===== config.mk =====
export PLATFORM = ihp-sg13g2
export DESIGN_NAME = add_operand_ctrl_flat
export DESIGN_NICKNAME = d
export VERILOG_FILES = /design/src/rtl/add_operand_ctrl_if.sv /design/src/rtl/add_operand_ctrl.sv /design/src/flat_wrapper.sv
export SDC_FILE = /design/constraint.sdc
export NUM_CORES = 1
export LEC_CHECK = 0
export BUFFER_PORTS_ARGS = -buffer_cell sg13g2_buf_2
export CELL_PAD_IN_SITES_DETAIL_PLACEMENT = 1
export CELL_PAD_IN_SITES_GLOBAL_PLACEMENT = 1
export CORE_MARGIN = 20
export CORE_UTILIZATION = 39
export DETAILED_ROUTE_END_ITERATION = 7
export PLACE_DENSITY_LB_ADDON = 0.1
export REMOVE_ABC_BUFFERS = 1
export SYNTH_ARGS = -nofsm -noshare
export SYNTH_HDL_FRONTEND = slang
export SYNTH_SLANG_ARGS = --single-unit
export TNS_END_PERCENT = 10

===== constraint.sdc =====
create_clock -name clk -period 1.19 [get_ports clk]
set_input_delay 0.0595 -clock clk [delete_from_list [all_inputs] [get_ports clk]]
set_output_delay 0.0595 -clock clk [all_outputs]
set_load 0.1 [all_outputs]

===== src/rtl/add_operand_ctrl_if.sv =====
// Request, adder-drive and result signals between add_operand_ctrl (slave) and its environment (master).
interface add_operand_ctrl_if #(
  parameter int WIDTH = 32
);
  logic             in_valid;
  logic             in_ready;
  logic [WIDTH-1:0] in_a;
  logic [WIDTH-1:0] in_b;
  logic             in_op;
  logic [WIDTH-1:0] add_a;
  logic [WIDTH-1:0] add_b;
  logic             add_cin;
  logic [WIDTH-1:0] add_s;
  logic             add_cout;
  logic             out_valid;
  logic             out_ready;
  logic [WIDTH-1:0] out_res;
  logic             out_c;
  logic             out_v;
  logic             out_z;

  modport master (
    output in_valid, in_a, in_b, in_op, add_s, add_cout, out_ready,
    input  in_ready, add_a, add_b, add_cin, out_valid, out_res, out_c, out_v, out_z
  );

  modport slave (
    input  in_valid, in_a, in_b, in_op, add_s, add_cout, out_ready,
    output in_ready, add_a, add_b, add_cin, out_valid, out_res, out_c, out_v, out_z
  );
endinterface


===== src/rtl/add_operand_ctrl.sv =====
// Holds operands on an external adder for SETTLE_CYC cycles, then captures sum and C/V/Z flags.
// Defining ADD_SAT_EN saturates signed-overflowing results; default build passes the raw sum.
module add_operand_ctrl #(
  parameter int WIDTH      = 32,
  parameter int SETTLE_CYC = 4
) (
  input logic               clk,
  input logic               rst_n,
  add_operand_ctrl_if.slave bus
);
  localparam int         MSB      = WIDTH - 1;
  localparam logic [3:0] CNT_INIT = 4'(SETTLE_CYC - 1);

  typedef enum logic [1:0] {
    IDLE  = 2'd0,
    DRIVE = 2'd1,
    DONE  = 2'd2
  } state_t;

  state_t           state, state_nxt;
  logic [3:0]       cnt, cnt_nxt;
  logic             accept, capture, ovf;
  logic [WIDTH-1:0] add_a, add_b, res, res_nxt;
  logic             add_cin, flag_c, flag_v, flag_z;

  always_comb begin
    state_nxt = state;
    cnt_nxt   = cnt;
    accept    = 1'b0;
    capture   = 1'b0;
    case (state)
      IDLE: begin
        if (bus.in_valid) begin
          accept    = 1'b1;
          cnt_nxt   = CNT_INIT;
          state_nxt = DRIVE;
        end
      end
      DRIVE: begin
        if (cnt == 4'd0) begin
          capture   = 1'b1;
          state_nxt = DONE;
        end else begin
          cnt_nxt = cnt - 4'd1;
        end
      end
      DONE: begin
        if (bus.out_ready) state_nxt = IDLE;
      end
      default: state_nxt = IDLE;
    endcase
  end

  // Overflow is judged on the operands actually presented, so subtract uses the inverted b.
  always_comb begin
    ovf     = (add_a[MSB] == add_b[MSB]) && (bus.add_s[MSB] != add_a[MSB]);
    res_nxt = bus.add_s;
`ifdef ADD_SAT_EN
    if (ovf) res_nxt = add_a[MSB] ? {1'b1, {MSB{1'b0}}} : {1'b0, {MSB{1'b1}}};
`endif
  end

  always_ff @(posedge clk) begin
    if (!rst_n) begin
      state   <= IDLE;
      cnt     <= 4'd0;
      add_a   <= '0;
      add_b   <= '0;
      add_cin <= 1'b0;
      res     <= '0;
      flag_c  <= 1'b0;
      flag_v  <= 1'b0;
      flag_z  <= 1'b0;
    end else begin
      state <= state_nxt;
      cnt   <= cnt_nxt;
      if (accept) begin
        add_a   <= bus.in_a;
        add_b   <= bus.in_op ? ~bus.in_b : bus.in_b;
        add_cin <= bus.in_op;
      end
      if (capture) begin
        res    <= res_nxt;
        flag_c <= bus.add_cout;
        flag_v <= ovf;
        flag_z <= (res_nxt == '0);
      end
    end
  end

  assign bus.in_ready  = (state == IDLE);
  assign bus.out_valid = (state == DONE);
  assign bus.add_a     = add_a;
  assign bus.add_b     = add_b;
  assign bus.add_cin   = add_cin;
  assign bus.out_res   = res;
  assign bus.out_c     = flag_c;
  assign bus.out_v     = flag_v;
  assign bus.out_z     = flag_z;
endmodule


===== src/flat_wrapper.sv =====
// flat-port wrapper written by rule: the top's interface ports become plain ports
module add_operand_ctrl_flat 
#(
  parameter int WIDTH      = 32,
  parameter int SETTLE_CYC = 4
)
  (clk, rst_n, bus_in_valid, bus_in_a, bus_in_b, bus_in_op, bus_add_s, bus_add_cout, bus_out_ready, bus_in_ready, bus_add_a, bus_add_b, bus_add_cin, bus_out_valid, bus_out_res, bus_out_c, bus_out_v, bus_out_z);
  add_operand_ctrl_if #(.WIDTH(WIDTH)) bus_i ();
  input logic clk;
  input logic rst_n;
  input wire logic [$bits(bus_i.in_valid)-1:0] bus_in_valid;
  input wire logic [$bits(bus_i.in_a)-1:0] bus_in_a;
  input wire logic [$bits(bus_i.in_b)-1:0] bus_in_b;
  input wire logic [$bits(bus_i.in_op)-1:0] bus_in_op;
  input wire logic [$bits(bus_i.add_s)-1:0] bus_add_s;
  input wire logic [$bits(bus_i.add_cout)-1:0] bus_add_cout;
  input wire logic [$bits(bus_i.out_ready)-1:0] bus_out_ready;
  output wire logic [$bits(bus_i.in_ready)-1:0] bus_in_ready;
  output wire logic [$bits(bus_i.add_a)-1:0] bus_add_a;
  output wire logic [$bits(bus_i.add_b)-1:0] bus_add_b;
  output wire logic [$bits(bus_i.add_cin)-1:0] bus_add_cin;
  output wire logic [$bits(bus_i.out_valid)-1:0] bus_out_valid;
  output wire logic [$bits(bus_i.out_res)-1:0] bus_out_res;
  output wire logic [$bits(bus_i.out_c)-1:0] bus_out_c;
  output wire logic [$bits(bus_i.out_v)-1:0] bus_out_v;
  output wire logic [$bits(bus_i.out_z)-1:0] bus_out_z;
  assign bus_i.in_valid = bus_in_valid;
  assign bus_i.in_a = bus_in_a;
  assign bus_i.in_b = bus_in_b;
  assign bus_i.in_op = bus_in_op;
  assign bus_i.add_s = bus_add_s;
  assign bus_i.add_cout = bus_add_cout;
  assign bus_i.out_ready = bus_out_ready;
  assign bus_in_ready = bus_i.in_ready;
  assign bus_add_a = bus_i.add_a;
  assign bus_add_b = bus_i.add_b;
  assign bus_add_cin = bus_i.add_cin;
  assign bus_out_valid = bus_i.out_valid;
  assign bus_out_res = bus_i.out_res;
  assign bus_out_c = bus_i.out_c;
  assign bus_out_v = bus_i.out_v;
  assign bus_out_z = bus_i.out_z;
  add_operand_ctrl #(.WIDTH(WIDTH), .SETTLE_CYC(SETTLE_CYC)) u_core (.clk(clk), .rst_n(rst_n), .bus(bus_i));
endmodule

==> results of run 1 <==
[cells in the mapped netlist]
cell	n	area share [%]
mux2_1	1	0.20
inv_1	3	0.18
nand3b_1	1	0.14
nor2b_1	3	0.30
buf_1	13	1.0
dfrbpq_1	106	57
nand2_1	99	7.9
buf_2	20	2.0
nor4_2	1	0.24
nor4_1	8	0.96
nand2_2	2	0.24
nor3_1	37	3.7
nor2_2	1	0.12
or2_1	1	0.10
buf_8	11	2.9
nand4_1	2	0.24
and2_1	2	0.20
a21oi_1	73	7.3
tiehi	1	0.080
nor2_1	68	5.4
nand3_1	35	3.5
nand2b_1	2	0.20
o21ai_1	2	0.20
and3_1	1	0.14
a221oi_1	1	0.16
xor2_1	32	5.1
[placed cells by master (no fill, tap or decap), types with 8 or more instances in the layout]
cell type	instances
nand2_1	99
a21oi_1	73
nor4_1	8
buf_8	11
tiehi	106
dfrbpq_1	106
inv_1	9
nor2_1	68
buf_16	16
dlygate4sd3_1	85
nand3_1	35
buf_2	219
nor3_1	37
buf_1	52
xor2_1	32
[stage by stage]
step | setup TNS, ns | hold slack [ns]
finish | 0 | 0.00566
global route | 0 | 0.00776
CTS | 0 | 0.00140
detailed placement | -0.0219 | 0.233
global placement | 0 | 0.229
floorplan | -64.02 | 0.146
[metal layers]
layer / track usage, % / vias to the layer above / wire (microns)
Metal1: - / 2618 / -
Metal2: 26.5 / 2302 / 15700
Metal3: 13.7 / 54 / 11000
Metal4: 0.267 / 2 / 396
Metal5: 0 / - / 3
[state kept, by name (all words and copies together), names as in the netlist]
name and cells:
u_core.cnt 4, u_core.bus.add_a 32, u_core.bus.out_v 1, u_core.bus.add_cin 1, u_core.bus.out_res 32, u_core.bus.add_b 32
u_core.bus.out_z 1, u_core.bus.out_c 1, u_core.state 2
[report_power, final]
| group | switching, mW | internal [mW] | total, mW |
|---|---|---|---|
| clock | 1.05 | 2.03 | 3.08 |
| combinational | 1.69 | 0.737 | 2.42 |
| sequential | 0.115 | 5.21 | 5.32 |
[worst register-to-register path, stage delays in order (launching register included)]
cell and delay (ns):
dfrbpq_1 0.20, nor4_2 0.14, buf_2 0.14, buf_1 0.10, buf_1 0.18, nand3_1 0.15
a21oi_1 0.09
[worst paths after layout]
path / to / from / cells after the start
setup / recovery: u_core.bus.out_res[0] / u_core.cnt[1] / 6
hold reg to reg: u_core.bus.out_res[18] / u_core.bus.out_res[18] / 2
hold / removal: u_core.bus.add_b[16] / bus_in_b[16] / 4
setup reg to reg: u_core.bus.out_res[0] / u_core.cnt[1] / 6
[area by class of cell]
type	count	area, sq um
clock inverters	6	32.7
inverters	3	16.3
flip-flops and latches	106	5190
clock buffers	17	749
fillers	1491	8370
multi-input cells	372	3310
tie cells	106	769
repair buffers	366	3990
[logic make-up (layout without fill, tap and decap cells)]
logic type / count (synthesis) / after routing / share of synthesized area, %
AOI/OAI and AO/OA: 76 / 76 / 7.67
xor gates and xnor gates: 32 / 32 / 5.13
buffers and inverters: 47 / 392 / 6.09
DFF: 106 / 106 / 57.3
muxes: 1 / 1 / 0.200
other: 1 / 106 / 0.0801
and+or+nand+nor: 263 / 263 / 23.5
[timing repair]
| item | 4_1_cts | 5_1_grt |
|---|---|---|
| setup buffers | 1 | 3 |
| hold buffers | 85 | 0 |
| endpoints found under the setup margin | 6 | 63 |
| endpoints found under the hold margin | 88 | 0 |
| gates resized for setup | 0 | 4 |
| pin swaps | 1 | 2 |
==> results.md, run 1 <==
- CP endpoint kind: flip-flop
- Crit path top cell by count: buf_1
- Outcome: complete, but fails checks
- CP max stage cell: dfrbpq_1
- Die Area: 37000 sq um
- Vias per cell: 5.10
- TritonCTS clock tree: built
- CP Cell Sequence: nor4_2 -> buf_2 -> buf_1 -> buf_1 -> nand3_1 -> a21oi_1
- PnR Total Power: 10.8 mW
- Crit path time final: 1.13 ns
- Power Density: 770 nW/um^2
- CP arrival: 1.31 ns
- Netlist cell types: 26
- CTS clk-pin slew, worst paths: 0.03 ns
- Area delta synth->final: 55.2%
- Post-DP Area: 11800 sq um
- Initial DRC count: 235
- Wire per inst: 27.7 microns
- H-tree depth: 4
- Slew Limit Fails: 0
- Syn Inst Count: 526
- R2r setup slk: 0.06 ns
- Clock tree sinks: 106
- Final wirelength: 27100 microns
- Relative slew slack: 89.1%
- # DRC: 0
- Congestion Overflow GR: 0
- Number of routed nets with antenna violations: 0
- Required @ worst endpoint: 1.37 ns
- DP HPWL: 19800 microns
- Vias in the first global route: 5458
- GP Congestion: 0.568
- Core area: 22400 sq um
- Final Non-Filler Cells: 976
- Max clock buf depth: 2
- RSZ-0062 raised after global routing: no
- Overall Global Routing Usage: 9.73%
- Share of cells above drive strength 1: 25.8%
- CP peak stage delay: 0.20 ns
- Tcrit/Tclk final: 95.0%
- Setup crit start kind: flip-flop
- First-pass DRT Iterations: 4
- Failing checks: fanout limit
- Initial Util: 40.4%
- Synth Warn #: 1
- CTS Buf Count: 17
- Final setup vio count: 0
- Placed cells: 864
- Global-route wire length before repair: 39900 microns
- Via count: 4976
- Kind of critical path: flip-flop to flip-flop
- Fin. Hold Viols: 0
- Worst Path Max Fanout: 8
- Buf+Inv Stages, Crit Path: 3
- Die Y: 192 microns
- I/O pin total: 204
- Pre-CTS WS: -0.0219 ns
- HP Class: input pin to flip-flop
- Die W: 192 microns
- Synthesized area: 9060 sq um
- Average size of a mapped cell: 17.2 sq um
- Initial antenna violation count: 0
- Worst Skew: 0.00320 ns
- Worst vdd ir: 9.78 mV
- Root Buffer: buf_8
- Pin count of the biggest net entering global routing: 17
- Seq/Total Area, Yosys: 57.3%
- Tap cells: 0
- Design area: 14100 sq um
- Worst-margin pin slew: 0.272 ns
- Ant. Diodes: 0
- Seq cells post-synth: 106
- Clock Latency Late Sink: 0.30 ns
- Post-layout util: 62.7%
- Max-fanout violation count: 1
- P_leak: 528 nW
- Post-route worst setup slack: 0.0601 ns
- Nets: 1074
- Number of max-cap violations: 0
- Delay-heaviest family, CP: buffers and inverters
- Port Buffers: 203
- F_max: 0.885 GHz
- Row count: 39
Power figures use the tool's default switching activity.
==> run 2, diff against run 1 <==
--- a/config.mk
+++ b/config.mk
@@ -8,7 +8,7 @@
 export BUFFER_PORTS_ARGS = -buffer_cell sg13g2_buf_2
 export CELL_PAD_IN_SITES_DETAIL_PLACEMENT = 1
 export CELL_PAD_IN_SITES_GLOBAL_PLACEMENT = 1
-export CORE_MARGIN = 20
+export CORE_MARGIN = 17
 export CORE_UTILIZATION = 39
 export DETAILED_ROUTE_END_ITERATION = 7
 export PLACE_DENSITY_LB_ADDON = 0.1
==> run 2 against run 1 <==
Largest power group unchanged. Clock power hardly changed. The flow still finishes with violations (fanout limit). Critical path type unchanged. Maximum frequency rose by 2.7%. Design area decreased by 1.4%. Die area decreased by 6.1%.
==> results.md, run 2 (same netlist as run 1, synthesis figures left out) <==
- Outcome: complete, but fails checks
- Failing checks: fanout limit
- CP Cell Sequence: nor4_2 -> buf_2 -> buf_4 -> nand3_1 -> a21oi_1
- Worst Path Max Fanout: 8
- Worst Skew: 0.0144 ns
- Final setup vio count: 0
- Pin count of the biggest net entering global routing: 17
- CTS Buf Count: 17
- Most frequent cells in the layout: buf_2 (213), dfrbpq_1 (106), tiehi (106)
- Die Area: 34700 sq um
- Overall Global Routing Usage: 9.84%
- Via count: 4892
- Switching Power: 2.81 mW
- Initial antenna violation count: 0
- Tcrit/Tclk final: 92.4%
- Wire per inst: 26.4 microns
- Die Y: 186 microns
- Metal4 wire length: 525 microns
- Combinational share of power: 21.8%
- Design area: 13900 sq um
- CP max stage cell: nor4_2
- F_max: 0.909 GHz
- Power Density: 774 nW/um^2
- CTS clk-pin slew, worst paths: 0.03 ns
- Flop pwr share: 49.6%
- H-tree depth: 4
- P_leak: 537 nW
- Worst-margin pin slew: 0.312 ns
- Metal2 Routed Length: 15100 microns
- Required @ worst endpoint: 1.35 ns
- Initial Util: 40.5%
- Number of routed nets with antenna violations: 0
- Port Buffers: 203
- Post-DP Area: 11800 sq um
- Max clock buf depth: 2
- Global-route wire length before repair: 38500 microns
- Int Power: 7.93 mW
- Setup crit start kind: flip-flop
- Slew Limit Fails: 0
- RSZ-0062 raised after global routing: yes
- Number of max-cap violations: 0
- Worst vdd ir: 10.8 mV
- CP peak stage delay: 0.25 ns
- CP arrival: 1.26 ns
- Vias per cell: 5.05
- Fin. Hold Viols: 0
- Routed wire length on Metal3: 9950 microns
- Multi-input logic area: 3310 sq um
- Crit path time final: 1.10 ns
- Die W: 186 microns
- Relative slew slack: 87.6%
- Final wirelength: 25600 microns
- I/O pin total: 204
- Area delta synth->final: 53.1%
- HP Class: input pin to flip-flop
- Clock power frac: 28.6%
- Clock Latency Late Sink: 0.30 ns
- Congestion Overflow GR: 0
- Core area: 22400 sq um
- Max-fanout violation count: 1
- CP endpoint kind: flip-flop
- Commonest non-fill, non-tap cell in the layout: buf_2
- # DRC: 0
- Final hold slack: 0.00881 ns
- Clock tree sinks: 106
- Vias in the first global route: 5340
- Reg area: 5190 sq um
- Root Buffer: buf_8
- Nets: 1066
- First-pass DRT Iterations: 4
- Kind of critical path: flip-flop to flip-flop
- Ant. Diodes: 0
- Post-layout util: 62.0%
- GP Congestion: 0.555
- DP HPWL: 19100 microns
- Fill cells: 1483
- Tap cells: 0
- Initial DRC count: 215
- TritonCTS clock tree: built
- Share of cells above drive strength 1: 25.1%
- Row count: 39
- Net Sw Frac: 26.2%
[run 2: changes by cell type in the layout (fill, tap and decap cells not counted)]
cell           delta
dlygate4sd3_1     -4
buf_2             -6
buf_4             +4
buf_1             +5
buf_8             -7
[run 2: layout make-up]
class | count | share of cell area [%]
sequential | 106 | 37.4
timing repair buffer | 358 | 27.4
multi-input combinational | 372 | 23.9
tie | 106 | 5.55
clock buffer | 17 | 5.40
clock inverter | 6 | 0.236
inverter | 3 | 0.118
[run 2: timing repair]
item	CTS	global route
hold buffers	80	1
endpoints found under the hold margin	81	1
endpoints found under the setup margin	0	39
setup buffers	0	0
gates resized for setup	0	4
[run 2: worst max-delay path, delay by kind of cell, from the launching register on]
kind / cells / cell delay [ns]
flops: 1 / 0.20
buf+inv: 2 / 0.34
compound gates: 1 / 0.09
simple gates: 2 / 0.34
[run 2: power groups by stage]
stage / clock [mW] / sequential [mW] / combinational (mW)
after floorplan: 0 / 6.29 / 0.536
after global placement: 0 / 5.36 / 2.12
after detailed placement: 0 / 5.37 / 2.15
after CTS: 3.14 / 5.33 / 2.32
after global routing: 3.27 / 5.35 / 2.49
final: 3.07 / 5.33 / 2.34
[run 2: final timing paths]
kind	cells after the start	slack [ns]	to	from
worst max-delay path	5	0.09	u_core.bus.out_res[22]	u_core.cnt[1]
worst min-delay path	4	0.009	u_core.bus.add_b[25]	bus_in_b[25]
worst min register to register	2	0.30	u_core.bus.out_res[5]	u_core.bus.out_res[5]
worst max register to register	5	0.09	u_core.bus.out_res[22]	u_core.cnt[1]
[run 2: metrics by stage]
step | worst slack, ns | cells | setup TNS, ns | power (mW)
final | 0.0899 | 968 | 0 | 10.7
after detailed placement | 0.0621 | 864 | 0 | 7.53
after global routing | -0.0180 | 968 | -0.0283 | 11.1
after CTS | 0.0438 | 967 | 0 | 10.8
after floorplan | -0.869 | 587 | -64.02 | 6.82
after global placement | 0.130 | 864 | 0 | 7.48
[run 2: metal layers]
metal / up-vias / share of wire, % / track usage [%]
Metal2: 2232 / 59 / 27.0
Metal3: 64 / 39 / 13.7
Metal4: 0 / 2.1 / 0.142
Metal5: - / 0 / 0
Metal1: 2596 / - / -
==> run 3, diff against run 2 <==
--- a/config.mk
+++ b/config.mk
@@ -5,13 +5,14 @@
 export SDC_FILE = /design/constraint.sdc
 export NUM_CORES = 1
 export LEC_CHECK = 0
+export ABC_AREA = 1
 export BUFFER_PORTS_ARGS = -buffer_cell sg13g2_buf_2
 export CELL_PAD_IN_SITES_DETAIL_PLACEMENT = 1
 export CELL_PAD_IN_SITES_GLOBAL_PLACEMENT = 1
 export CORE_MARGIN = 17
 export CORE_UTILIZATION = 39
 export DETAILED_ROUTE_END_ITERATION = 7
-export PLACE_DENSITY_LB_ADDON = 0.1
+export PLACE_DENSITY_LB_ADDON = 0.15
 export REMOVE_ABC_BUFFERS = 1
 export SYNTH_ARGS = -nofsm -noshare
 export SYNTH_HDL_FRONTEND = slang
==> run 3 against run 2 <==
Utilization up 0.89 points. Clock skew fell by 0.012 ns. Worst setup slack worse by 0.011 ns. Count of clock-buffer cells in the layout is the same. The run still ends with fanout limit unresolved. Final cell count is 0.41% higher.
==> results.md, run 3 <==
- Int Power: 8.05 mW
- Netlist cell types: 21
- Ant. Diodes: 0
- Leading cell types by count after synthesis: dfrbpq_1 (106), o21ai_1 (99), nor2_1 (97)
- Multi-input logic area: 2970 sq um
- Vias in the first global route: 5305
- Hold depth: 3
- Max-fanout violation count: 1
- Final setup vio count: 0
- GP Congestion: 0.549
- Total negative setup slack: 0 ns
- HP Class: input pin to flip-flop
- Initial Util: 40.1%
- Failing checks: fanout limit
- Commonest non-fill, non-tap cell in the layout: buf_2
- Reg-to-Reg Start: u_core.cnt[1]
- Number of routed nets with antenna violations: 0
- Synth area leader: dfrbpq_1
- CTS clk-pin slew, worst paths: 0.03 ns
- Number of max-cap violations: 0
- Seq cells post-synth: 106
- H-tree depth: 4
- CP max stage cell: dfrbpq_1
- Share of cells above drive strength 1: 25.8%
- CP peak stage delay: 0.20 ns
- Final Non-Filler Cells: 972
- F_max: 0.900 GHz
- Die Area: 34200 sq um
- Ys flop type: dfrbpq_1
- First-pass DRT Iterations: 4
- Via count: 4877
- Wire per inst: 26.5 microns
- Initial DRC count: 253
- Max clock buf depth: 2
- Combinational share of power: 23.6%
- Reg2Reg Capture Point: u_core.bus.out_res[8]
- Global-route wire length before repair: 38700 microns
- Relative slew slack: 90.7%
- Initial antenna violation count: 0
- TritonCTS clock tree: built
- Crit path time final: 1.11 ns
- CP arrival: 1.29 ns
- Most frequent cell after synthesis: dfrbpq_1
- Seq/Total Area, Yosys: 58.5%
- HP Start: bus_add_s[31]
- Reg2reg path depth: 7
- CP endpoint kind: flip-flop
- CP Cell Sequence: nor3_2 -> nand3_1 -> buf_4 -> buf_2 -> buf_2 -> o21ai_1 -> nor2_1
- PnR Total Power: 11.1 mW
- RSZ-0062 raised after global routing: yes
- Average size of a mapped cell: 17.3 sq um
- Synth area leaders: dfrbpq_1 (59%), o21ai_1 (10%), nor2_1 (7.9%), a21oi_1 (7.3%), xnor2_1 (5.1%)
- Fin. Hold Viols: 0
- Root Buffer: buf_8
- Crit path top cell by count: buf_2
- Most frequent cells in the layout: buf_2 (225), dfrbpq_1 (106), tiehi (106)
- Outcome: complete, but fails checks
- Port Buffers: 203
- Net Sw Frac: 27.8%
- Worst vdd ir: 8.99 mV
- Die W: 185 microns
- Required @ worst endpoint: 1.37 ns
- Reg area: 5190 sq um
- DP HPWL: 18000 microns
- Worst Skew: 0.00278 ns
- CTS Buf Count: 17
- Tap cells: 0
- Pin count of the biggest net entering global routing: 17
- Setup crit start kind: flip-flop
- # DRC: 0
- Synthesized area: 8870 sq um
- Final wirelength: 25700 microns
- Core area: 22100 sq um
- Clock power frac: 27.5%
- P_leak: 522 nW
- WP depth: 7
- Placed cells: 851
- Worst Path Max Fanout: 8
- Power Density: 800 nW/um^2
- Fill cells: 1468
- Syn Inst Count: 514
- Overall Global Routing Usage: 10.2%
- I/O pin total: 204
- Die Y: 185 microns
- Hold worst-path end: u_core.bus.out_res[31]
- Tcrit/Tclk final: 93.3%
- Worst-margin pin slew: 0.234 ns
- Area delta synth->final: 57.0%
- Synth Warn #: 1
- Yosys top cell area share: 58.5%
- Clock Latency Late Sink: 0.30 ns
- Switching Power: 3.10 mW
- Vias per cell: 5.02
- Delay-heaviest family, CP: simple AND/OR/NAND/NOR gates
- Nets: 1070
- Post-layout util: 62.9%
- Flop pwr share: 48.9%
- Buf+Inv Stages, Crit Path: 3
- R2r setup slk: 0.08 ns
- Clock tree sinks: 106
- Row count: 39
- Slew Limit Fails: 0
- Congestion Overflow GR: 0
- Kind of critical path: flip-flop to flip-flop
[run 3: cell count changes after synthesis, moves of 4 or more]
cell,change
buf_2,-8
nor3_1,-33
nor2_1,+29
xor2_1,-31
nand2_1,-84
nand3_1,-32
o21ai_1,+97
inv_1,+36
buf_1,+4
xnor2_1,+31
buf_8,-7
nor4_1,-8
[run 3: kinds of logic (layout without fill, tap and decap cells)]
kind of cell	count (synthesis)	after routing	synth area share [%]
flops	106	106	58.5
buf+inv	78	431	7.98
simple gates	127	127	10.8
other cells	1	106	0.0818
compound gates	170	170	17.4
xor+xnor	32	32	5.24
[run 3: layer usage]
| layer | routed length, microns | share of wire (%) | vias to the layer above | global-route usage, % |
|---|---|---|---|---|
| Metal1 | - | - | 2577 | - |
| Metal2 | 15300 | 59 | 2243 | 28.2 |
| Metal5 | 0 | 0 | - | 0 |
| Metal3 | 9920 | 39 | 57 | 13.8 |
| Metal4 | 512 | 2.0 | 0 | 0.460 |
[run 3: stage by stage]
step	setup WS, ns	hold slack (ns)	cell area [sq um]
floorplan	-1.94	0.145	9170
global placement	0.0860	0.262	11500
detailed placement	-0.0400	0.271	11500
CTS	0.0261	0.00420	13900
global route	-0.00614	0.0255	13900
finish	0.0793	0.0123	13900
[run 3: how the worst max path moves through the flow]
stage / from / to / slack (ns)
global placement: u_core.cnt[0] / u_core.bus.out_res[14] / 0.09
finish: u_core.cnt[1] / u_core.bus.out_res[8] / 0.08
CTS: u_core.cnt[0] / u_core.bus.out_res[8] / 0.03
floorplan: u_core.state[0] / u_core.bus.add_b[0] / -1.94
detailed placement: u_core.cnt[0] / u_core.bus.out_res[8] / -0.04
global route: u_core.state[0] / u_core.bus.out_res[8] / -0.006
[run 3: repair_timing]
action                                 in CTS  in global routing
setup endpoints to repair                   5                 53
gates resized for setup                     0                  7
hold buffers                               97                  0
gates cloned                                0                  0
endpoints found under the hold margin      96                  0
pin swaps                                   1                  1
setup buffers                               1                  0
[run 3: layout make-up]
cell class              instances  area share (%)
multi-input cells             329            21.3
inverters                      42            1.76
clock inverters                 6           0.234
clock buffers                  17            5.38
tie cells                     106            5.52
repair buffers                366            28.5
flip-flops and latches        106            37.3
[run 3: power groups by stage]
stage | logic (mW) | clock network (mW) | registers [mW]
global route | 2.77 | 3.25 | 5.48
floorplan | 0.489 | 0 | 6.66
CTS | 2.59 | 3.11 | 5.45
finish | 2.63 | 3.07 | 5.46
detailed placement | 2.38 | 0 | 5.50
global placement | 2.33 | 0 | 5.48
[run 3: worst register-to-register path, stage delays in order (launching register included)]
cell      delay, ns
dfrbpq_1       0.20
nor3_2         0.15
nand3_1        0.12
buf_4          0.11
buf_2          0.09
buf_2          0.13
o21ai_1        0.13
nor2_1         0.06
